===== src/rtl/fifo_rd_serializer.sv =====
// Drains a show-ahead FIFO and emits each wide word as IN_W/OUT_W narrow
// valid/ready beats, least-significant slice first, with gapless reload.
module fifo_rd_serializer #(
  parameter int IN_W  = 128,
  parameter int OUT_W = 32
) (
  input  logic             clk,
  input  logic             rstn,
  input  logic             i_empty,
  input  logic [IN_W-1:0]  i_rddata,
  output logic             o_rden,
  input  logic             i_flush,
  output logic             o_valid,
  output logic [OUT_W-1:0] o_data,
  input  logic             i_ready,
  output logic             o_last,
  output logic             o_busy
);

  localparam int RATIO = IN_W / OUT_W;
  localparam int BW    = (RATIO > 1) ? $clog2(RATIO) : 1;
  localparam logic [BW-1:0] LAST_BEAT = BW'(RATIO - 1);
  localparam logic [BW-1:0] ONE       = BW'(1);

  // state | meaning
  // EMPTY | no word held, waiting for the FIFO to present one
  // SEND  | word held, beats being offered downstream
  typedef enum logic {EMPTY = 1'b0, SEND = 1'b1} state_e;

  state_e          state_q, state_d;
  logic [IN_W-1:0] word_q, word_d;
  logic [BW-1:0]   beat_q, beat_d;

  logic full;
  logic last_xfer;
  logic load;

  assign full      = (state_q == SEND);
  assign last_xfer = full && i_ready && (beat_q == LAST_BEAT);
  // rstn gates the pop so a FIFO word is not consumed while the stage is held in reset
  assign load      = rstn && !i_empty && !i_flush && (!full || last_xfer);

  always_ff @(posedge clk or negedge rstn) begin
    if (!rstn) begin
      state_q <= EMPTY;
      word_q  <= '0;
      beat_q  <= '0;
    end else begin
      state_q <= state_d;
      word_q  <= word_d;
      beat_q  <= beat_d;
    end
  end

  always_comb begin
    state_d = state_q;
    word_d  = word_q;
    beat_d  = beat_q;
    if (i_flush) begin
      state_d = EMPTY;
      beat_d  = '0;
    end else if (load) begin
      state_d = SEND;
      word_d  = i_rddata;
      beat_d  = '0;
    end else if (last_xfer) begin
      state_d = EMPTY;
      beat_d  = '0;
    end else if (full && i_ready) begin
      beat_d  = beat_q + ONE;
    end
  end

  always_comb begin
    o_rden  = load;
    o_valid = full;
    o_busy  = full;
    o_last  = full && (beat_q == LAST_BEAT);
    o_data  = word_q[int'(beat_q) * OUT_W +: OUT_W];
  end

endmodule


===== config.mk =====
export PLATFORM = asap7
export DESIGN_NAME = fifo_rd_serializer
export DESIGN_NICKNAME = d
export VERILOG_FILES = /design/src/rtl/fifo_rd_serializer.sv
export SDC_FILE = /design/constraint.sdc
export NUM_CORES = 1
export LEC_CHECK = 0
export BUFFER_PORTS_ARGS = -buffer_cell BUFx2_ASAP7_75t_R
export CAP_MARGIN = 30
export CORE_ASPECT_RATIO = 1.5
export CORE_UTILIZATION = 40
export CORNER = WC
export DETAILED_ROUTE_END_ITERATION = 12
export HOLD_SLACK_MARGIN = 6.0
export MAX_ROUTING_LAYER = M5
export SLEW_MARGIN = 20
export SYNTH_ARGS = -nofsm -noshare
export SYNTH_HDL_FRONTEND = slang
export SYNTH_SLANG_ARGS = --single-unit

===== constraint.sdc =====
# times in ps, capacitances in fF
create_clock -name clk -period 436 [get_ports clk]
set_input_delay 65.4 -clock clk [delete_from_list [all_inputs] [get_ports clk]]
set_output_delay 65.4 -clock clk [all_outputs]
set_load 10 [all_outputs]

==> qor.yml, run 1 <==
timing:
  fmax_mhz: 1897
  finalCritPeriodShare_pct: 120.9
  relSlewSlack_pct: 18.12
  fin_skew_ps: 6.873
  tns_ps: -2784
  min_period_ps: 527.3
  worst_pin_slew_ps: 262.0
  finalWorstSetupSlack_ps: -91.26
  hold_viol: 0
  rsz0062_at_grt: "true"
  drv_slew: 0
  hold_slack_ps: 14.74
  setup_viol: 34
clock_tree:
  cts_tree: "built"
  cts.sinks: 131
  numCtsBuffers: 17
  clkSlewWorstSetupHoldPaths_ps: 22
  clkLatencyLatePin_ps: 123
  clockBufferDepth: 2
  htree_num_levels: 4
  clock-root-buffer: "BUFx4"
global_routing:
  overflow: 0
  grt_max_degree: 73
  grt_pass1_vias: 8310
  grt_pass1_wl_mm: 4.151
  grtUsageTotal_pct: 13.64
route:
  wire_per_inst_microns: 1.947
  drtAntennaViolNets: 0
  drt_first_pass_iters: 4
  viasPerCell: 6.254
  vias: 8455
  drt_iter0_markers: 233
  route.detailed.drc: 0
  drt-total-wl_mm: 2.633
critical_path:
  cp_max_fo: 12
  crit_path_cell_trace: "BUFx6f, BUFx6f, NAND2x1, OA211x2, AO21x1, BUFx4f"
  critPathMaxStageDelay_ps: 97
  critPathLaunchType: "flip-flop"
  crit_type: "flip-flop to output pin"
  crit_path_end_kind: "output pin"
  crit_path_frequent_cell: "BUFx6f"
  cp.arrival_ps: 462
  critPathSlowestCell: "DFFASRHQNx1"
  r2r_slack_ps: 8
  cp.required_ps: 371
floorplan:
  initial_core_util_pct: 40.87
  dieArea_sq_um: 314.1
  coreArea_sq_um: 240.9
  chipWidth_microns: 14.81
  die_h_microns: 21.21
  num_rows: 70
  io_pins: 169
synth:
  syn-cell-area_sq_um: 98.43
  ys_top_cells_by_area: "DFFASRHQNx1 50%, AO21x1 17%, AOI21x1 7.6%"
  syn_inst: 696
  yosysSeqAreaShare_pct: 50.45
  synth.avg_cell_area_sq_um: 0.1414
  synth_top_area_share_pct: 50.45
  synth_largest_area_cell: "DFFASRHQNx1"
  ys_types: 19
  yosys_warnings: 1
  ys_ff_latch: 131
layout:
  drive_gt1_share_pct: 41.09
  diodes: 0
  multi_input_comb_area_sq_um: 41.06
  final_cell_mix: "346 x BUFx2, 192 x AO21x1, 131 x DFFASRHQNx1, 131 x TIEHIx1, 69 x INVx1"
  finalInstanceArea_sq_um: 144.8
  final_common_cell: "BUFx2"
  syn_to_final_growth_pct: 47.07
  fillers: 1341
  nets: 1332
  register_area_sq_um: 49.66
min_path:
  hold_class: "input pin to flip-flop"
placement:
  hpwlAfterDp_mm: 1.728
  place_area_sq_um: 119.8
  pre_cts_slack_ps: 15.36
  routabilityCongestion: 0.6022
  port_buffers: 168
run_status:
  status: "complete, but fails checks"
  violations: "setup timing"
flow_run:
  cap_viol_max_count: 0
pwr:
  leakage_nw: 1550
  power_density_mw_per_mm2: 6702
  vdd_ir_drop_max_v: 0.002292
-- flip-flops by register name, summed over array words and instances, names as in the netlist --
register  flops
word_q      128
o_busy        1
beat_q        2
-- timing repair --
| action | 4_1_cts | 5_1_grt |
|---|---|---|
| hold buffers | 200 | 1 |
| setup buffers | 7 | 0 |
| pin swaps | 8 | 5 |
| gates resized for setup | 109 | 17 |
| cloned | 5 | 0 |
| endpoints found under the setup margin | 34 | 91 |
| hold endpoints to repair | 134 | 1 |
-- metal layers --
metal / vias up / routed length [microns] / track usage, %
M7: - / 0 / -
M3: 431 / 1448 / 23.65
M6: 0 / 0 / -
M5: 0 / 100 / 3.317
M2: 4688 / 902 / 21.07
M4: 103 / 181 / 2.600
M1: 3233 / - / -
-- metrics by stage --
| stage | util, % | power [mW] | cells |
|---|---|---|---|
| 4_1_cts | 59.70 | 0.9701 | 1351 |
| 6_report | 60.10 | 0.9702 | 1352 |
| 3_3_place_gp | 49.75 | 0.6281 | 1107 |
| 5_1_grt | 60.10 | 1.002 | 1352 |
| 2_1_floorplan | - | 0.5659 | 826 |
| 3_5_place_dp | 49.75 | 0.6300 | 1107 |
-- layout make-up --
cell class | instances | area share, %
Clock inverter | 6 | 0.3122
Inverter | 71 | 2.175
Tie cell | 131 | 3.958
Tap cell | 140 | 2.820
Clock buffer | 26 | 3.354
Timing Repair Buffer | 419 | 24.72
Sequential cell | 131 | 34.30
Multi-Input combinational cell | 428 | 28.36
-- power by group --
group | internal [mW] | leakage (nW) | switching [mW]
clock | 0.182 | 105 | 0.110
combinational | 0.155 | 1140 | 0.174
sequential | 0.310 | 301 | 0.0375
total | 0.648 | 1550 | 0.321
-- worst paths after layout --
kind	from	cells after the start	end
max	beat_q[0]$_DFFE_PN0P_	6	o_data[10]
min	i_rddata[14]	4	word_q[14]$_DFFE_PN0P_
max reg2reg	beat_q[0]$_DFFE_PN0P_	8	word_q[100]$_DFFE_PN0P_
min reg2reg	word_q[0]$_DFFE_PN0P_	2	word_q[0]$_DFFE_PN0P_
max in group asynchronous	rstn	6	word_q[24]$_DFFE_PN0P_
min in group asynchronous	rstn	5	word_q[23]$_DFFE_PN0P_
-- cells in the mapped netlist (all sizes together) --
master,number
INV,71
OR4,1
TIEHI,1
DFFASRHQN,131
OAI21,2
AOI21,64
BUF,65
AO21,193
OA211,32
OR3,2
NAND2,34
NOR2,33
AND3,65
AND4,2
-- worst max-delay path: cells and delay by family (launching register included) --
kind	cells	cell delay (ps)
buffers and inverters	3	130
AO/OA/AOI/OAI	2	91
AND/OR/NAND/NOR	1	15
flip-flops	1	97
-- kinds of logic (layout without fill, tap and decap cells) --
logic type	Yosys count	in the layout	share of synthesized area [%]
other	1	131	0.04444
and+or+nand+nor	137	137	12.28
buffers and inverters	136	522	8.443
AOI/OAI and AO/OA	291	291	28.78
DFF	131	131	50.45
(Power assumes the default switching activity.)
==> run 2: changes to the inputs <==
--- a/config.mk
+++ b/config.mk
@@ -12,7 +12,7 @@
 export CORNER = WC
 export DETAILED_ROUTE_END_ITERATION = 12
 export HOLD_SLACK_MARGIN = 6.0
-export MAX_ROUTING_LAYER = M5
+export RECOVER_POWER = 25
 export SLEW_MARGIN = 20
 export SYNTH_ARGS = -nofsm -noshare
 export SYNTH_HDL_FRONTEND = slang
==> qor.yml, run 2 (synthesis gave the netlist of run 1 again) <==
layout:
  final_common_cell: "BUFx2"
  fillers: 1273  # -5.1%
  final_cell_mix: "345 x BUFx2, 192 x AO21x1, 131 x DFFASRHQNx1, 131 x TIEHIx1, 69 x INVx1"
  multi_input_comb_area_sq_um: 40.82  # -0.57%
  drive_gt1_share_pct: 42.05  # +0.96 points
  nets: 1362  # +2.3%
  diodes: 0  # unchanged
  finalInstanceArea_sq_um: 152.0  # +5.0%
  largest_register_ffs: 128  # unchanged
  largest_register: "word_q"
  register_area_sq_um: 49.66  # unchanged
  syn_to_final_growth_pct: 54.39
run_status:
  violations: "slew limit, setup timing"
  status: "complete, but fails checks"
clock_tree:
  clockBufferDepth: 2  # unchanged
  clkSlewWorstSetupHoldPaths_ps: 22  # about the same
  cts.sinks: 131  # unchanged
  clock-root-buffer: "BUFx4"
  numCtsBuffers: 17  # unchanged
  cts_tree: "built"
  clkLatencyLatePin_ps: 123  # about the same
  htree_num_levels: 4  # unchanged
route:
  drt-total-wl_mm: 2.772  # +5.3%
  drtAntennaViolNets: 0  # unchanged
  viasPerCell: 6.342  # +1.4%
  wire_per_inst_microns: 2.010  # +3.2%
  drt_iter0_markers: 184  # -21%
  drt_first_pass_iters: 4  # unchanged
  vias: 8746  # +3.4%
  route.detailed.drc: 0  # unchanged
placement:
  port_buffers: 168  # unchanged
  place_area_sq_um: 119.8  # about the same
  routabilityCongestion: 0.5506  # -8.6%
  hpwlAfterDp_mm: 1.690  # -2.2%
  pre_cts_slack_ps: 12.91  # -2.453 ps
critical_path:
  critPathSlowestCell: "DFFASRHQNx1"
  crit_path_cell_trace: "BUFx6f, BUFx12f, NAND2x1, OA211x2, AO21x1, BUFx6f"
  crit_path_frequent_cell: "BUFx6f"
  critPathLaunchType: "flip-flop"
  critPathMaxStageDelay_ps: 105  # +7 ps
  cp.required_ps: 371  # about the same
  cp.arrival_ps: 464  # +2 ps
  critPathBufInv: 3  # unchanged
  cp_max_fo: 15  # +3
  crit_path_end_kind: "output pin"
  cp_top_family: "buffers and inverters"
  crit_type: "flip-flop to output pin"
floorplan:
  die_h_microns: 21.21  # unchanged
  coreArea_sq_um: 240.9  # unchanged
  io_pins: 169  # unchanged
  initial_core_util_pct: 40.87  # unchanged
  dieArea_sq_um: 314.1  # unchanged
  num_rows: 70  # unchanged
  chipWidth_microns: 14.81  # unchanged
global_routing:
  grt_pass1_wl_mm: 4.039  # -2.7%
  grt_max_degree: 72  # -1.4%
  grtUsageTotal_pct: 10.11  # -3.5 points
  overflow: 0  # unchanged
  grt_pass1_vias: 8246  # -0.77%
timing:
  hold_viol: 0  # unchanged
  drv_slew: 61  # +61
  finalWorstSetupSlack_ps: -93.75  # -2.494 ps
  min_period_ps: 529.7  # +2.494 ps
  finalCritPeriodShare_pct: 121.5  # +0.57 points
  hold_slack_ps: 15.65  # +0.9091 ps
  setup_viol: 174  # +410%
  tns_ps: -4859  # -2075 ps
  worst_pin_slew_ps: 431.1  # +169.1 ps
  fin_skew_ps: 7.408  # +0.5355 ps
  fmax_mhz: 1888  # -0.47%
  rsz0062_at_grt: "true"
  relSlewSlack_pct: -34.73  # -53 points
pwr:
  p_sw_mw: 0.3218  # +0.22%
  p_total_mw: 1.001  # +3.1%
  power_frac_comb_pct: 35.9  # +1.9 points
  p_int_mw: 0.6772  # +4.6%
  power_density_mw_per_mm2: 6585  # -1.7%
  clkPwrFrac_pct: 29.3  # -0.8 points
  swShare_pct: 32.16  # -0.94 points
  p_seq_share_pct: 34.8  # -1.1 points
  leakage_nw: 1740  # +12%
  vdd_ir_drop_max_v: 0.002510  # +9.5%
min_path:
  hold_class: "input pin to flip-flop"
flow_run:
  cap_viol_max_count: 0  # unchanged
run 2: metal layers:
| layer | wire [microns] | global-route usage, % | vias up | share of wire [%] |
|---|---|---|---|---|
| M1 | - | - | 3290 | - |
| M2 | 909 | 20.95 | 4775 | 33 |
| M3 | 1506 | 21.88 | 576 | 54 |
| M4 | 245 | 2.844 | 105 | 8.8 |
| M5 | 111 | 3.560 | 0 | 4.0 |
| M6 | 0 | 0 | 0 | 0 |
| M7 | 0 | 0 | - | 0 |
run 2: what timing repair did:
item | in CTS | in global routing
resized for setup | 120 | 98
hold endpoints to repair | 136 | 0
setup endpoints to repair | 34 | 78
pin swaps | 2 | 63
hold buffers | 200 | 0
gates cloned | 4 | 17
setup buffers | 7 | 15
run 2: power groups by stage:
stage	Clock, mW	Sequential (mW)	Combinational (mW)
global route	0.304	0.351	0.374
finish	0.293	0.348	0.360
floorplan	0	0.347	0.219
detailed placement	0	0.351	0.278
CTS	0.295	0.347	0.330
global placement	0	0.351	0.277
run 2: worst min-delay path: stages:
cell    delay [ps]
BUFx2           23
BUFx2           26
AND3x1          22
AO21x1          26
run 2: path summary, 6_finish.rpt:
check                           cells after the start  slack [ps]                 endpoint              startpoint
worst max-delay path                                6         -94                o_data[7]   beat_q[0]$_DFFE_PN0P_
worst min-delay path                                4          16  word_q[124]$_DFFE_PN0P_           i_rddata[124]
worst max register to register                     10         -33    word_q[4]$_DFFE_PN0P_   beat_q[0]$_DFFE_PN0P_
min in group asynchronous                           5          32   word_q[23]$_DFFE_PN0P_                    rstn
worst min register to register                      2         102   word_q[29]$_DFFE_PN0P_  word_q[29]$_DFFE_PN0P_
max in group asynchronous                           8         -33   word_q[22]$_DFFE_PN0P_                    rstn
run 2: cell type report:
type | count | area share (%)
Clock inverter | 1 | 0.04797
Sequential cell | 131 | 32.68
Tie cell | 131 | 3.771
Tap cell | 140 | 2.686
Inverter | 71 | 2.072
Clock buffer | 28 | 3.396
Timing Repair Buffer | 449 | 28.49
Multi-Input combinational cell | 428 | 26.86
run 2: through the flow:
stage	utilization, %	cells
final	63.09	1379
after global routing	63.09	1379
after CTS	59.74	1347
after detailed placement	49.75	1107
after global placement	49.75	1107
after floorplan	-	826
==> run 3: changes to the inputs <==
--- a/config.mk
+++ b/config.mk
@@ -8,10 +8,11 @@
 export BUFFER_PORTS_ARGS = -buffer_cell BUFx2_ASAP7_75t_R
 export CAP_MARGIN = 30
 export CORE_ASPECT_RATIO = 1.5
-export CORE_UTILIZATION = 40
+export CORE_UTILIZATION = 50
 export CORNER = WC
 export DETAILED_ROUTE_END_ITERATION = 12
 export HOLD_SLACK_MARGIN = 6.0
+export PLACE_DENSITY = 0.75
 export RECOVER_POWER = 25
 export SLEW_MARGIN = 20
 export SYNTH_ARGS = -nofsm -noshare
==> qor.yml, run 3 (synthesis gave the netlist of run 1 again) <==
run_status:
  status: "complete, but fails checks"
  violations: "slew limit, setup timing"
clock_tree:
  clkSlewWorstSetupHoldPaths_ps: 24  # +2 ps
  clockBufferDepth: 2  # unchanged
  cts.sinks: 131  # unchanged
  clkLatencyLatePin_ps: 125  # +2 ps
  cts_tree: "built"
  numCtsBuffers: 17  # unchanged
  clock-root-buffer: "BUFx4"
  htree_num_levels: 4  # unchanged
timing:
  worst_pin_slew_ps: 491.0  # +59.91 ps
  relSlewSlack_pct: -53.45  # -19 points
  drv_slew: 133  # +120%
  setup_viol: 34  # -80%
  min_period_ps: 528.1  # -1.618 ps
  finalCritPeriodShare_pct: 121.1  # -0.37 points
  fin_skew_ps: 9.451  # +2.043 ps
  hold_slack_ps: 13.33  # -2.321 ps
  finalWorstSetupSlack_ps: -92.13  # +1.618 ps
  hold_viol: 0  # unchanged
  rsz0062_at_grt: "true"
  fmax_mhz: 1893  # +0.31%
critical_path:
  critPathLaunchType: "flip-flop"
  cp.arrival_ps: 463  # -2 ps
  crit_type: "flip-flop to output pin"
  cp.required_ps: 371  # about the same
  crit_path_end_kind: "output pin"
  cp_max_fo: 11  # -4
  reg2reg_depth: 9  # -1
layout:
  final_common_cell: "BUFx2"
  syn_to_final_growth_pct: 45.30
  final_cell_mix: "338 x BUFx2, 192 x AO21x1, 131 x DFFASRHQNx1, 131 x TIEHIx1, 69 x INVx1"
  stdcell_count: 1327  # -3.8%
  nets: 1323  # -2.9%
  diodes: 0  # unchanged
  largest_register_ffs: 128  # unchanged
  largest_register: "word_q"
  finalInstanceArea_sq_um: 143.0  # -5.9%
  drive_gt1_share_pct: 39.72  # -2.3 points
min_path:
  hold_class: "input pin to flip-flop"
  min_path_cells: 4  # unchanged
global_routing:
  grtUsageTotal_pct: 12.50  # +2.4 points
  grt_max_degree: 73  # +1.4%
  grt_pass1_vias: 8436  # +2.3%
  grt_pass1_wl_mm: 4.100  # +1.5%
  overflow: 0  # unchanged
floorplan:
  io_pins: 169  # unchanged
  coreArea_sq_um: 193.8  # -20%
  chipWidth_microns: 13.46  # -9.1%
  num_rows: 63  # -10%
  dieArea_sq_um: 258.1  # -18%
  die_h_microns: 19.18  # -9.6%
  initial_core_util_pct: 50.79  # +9.9 points
pwr:
  vdd_ir_drop_max_v: 0.003794  # +51%
  p_total_mw: 0.9522  # -4.9%
  leakage_nw: 1526  # -12%
  power_density_mw_per_mm2: 6658  # +1.1%
route:
  route.detailed.drc: 0  # unchanged
  drt-total-wl_mm: 2.608  # -5.9%
  viasPerCell: 6.567  # +3.6%
  wire_per_inst_microns: 1.965  # -2.2%
  vias: 8715  # -0.35%
  drtAntennaViolNets: 0  # unchanged
  drt_iter0_markers: 251  # +36%
  drt_first_pass_iters: 4  # unchanged
placement:
  port_buffers: 168  # unchanged
  hpwlAfterDp_mm: 1.635  # -3.3%
  place_area_sq_um: 118.7  # -0.90%
  routabilityCongestion: 0.5441  # -1.2%
  pre_cts_slack_ps: 11.46  # -1.448 ps
  placed_cells: 1091  # -1.4%
flow_run:
  cap_viol_max_count: 0  # unchanged
## run 3: per-stage QoR
step                      util, %  setup TNS [ps]
after global placement      61.27               0
after detailed placement    61.27               0
final                       73.79           -2900
after CTS                   73.20           -2843
after floorplan                 -               0
after global routing        73.79           -3431
## run 3: timing repair
item / in CTS / in global routing
gates resized for setup: 107 / 24
pin swaps: 2 / 0
hold buffers: 196 / 0
endpoints found under the setup margin: 34 / 153
cloned: 4 / 1
setup buffers: 5 / 0
hold endpoints to repair: 131 / 0
## run 3: path summary, 6_finish.rpt
path	startpoint	endpoint	slack, ps
worst max-delay path	beat_q[0]$_DFFE_PN0P_	o_data[22]	-92
worst min-delay path	i_rddata[125]	word_q[125]$_DFFE_PN0P_	13
worst max register to register	beat_q[0]$_DFFE_PN0P_	word_q[17]$_DFFE_PN0P_	8
worst min register to register	word_q[1]$_DFFE_PN0P_	word_q[1]$_DFFE_PN0P_	102
max in group asynchronous	rstn	word_q[34]$_DFFE_PN0P_	231
min in group asynchronous	rstn	word_q[7]$_DFFE_PN0P_	82
## run 3: power by group
part / leakage [nW] / internal, mW / switching [mW] / total (mW)
combinational: 1130 / 0.154 / 0.175 / 0.330
sequential: 301 / 0.311 / 0.0365 / 0.347
clock: 96.5 / 0.157 / 0.118 / 0.275
## run 3: area by class of cell
cell class	count	area (sq um)
repair buffers	410	35.46
inverters	71	3.149
multi-input cells	428	40.47
clock buffers	20	3.951
clock inverters	10	0.9185
flip-flops and latches	131	49.66
well taps	126	3.674
tie cells	131	5.730
fillers	908	50.80
## run 3: critical path: stages (launching register included)
cell	delay [ps]
DFFASRHQNx1	87
BUFx6f	37
BUFx12f	31
BUFx12f	30
NAND2x1	12
OA211x2	54
AO21x1	42
BUFx6f	38
## run 3: metal layers
layer	wire length, microns	GRT usage [%]	vias to the layer above
M5	135	4.696	0
M7	0	0	-
M4	280	3.321	138
M6	0	0	0
M2	785	25.39	4662
M3	1407	27.54	702
M1	-	-	3213
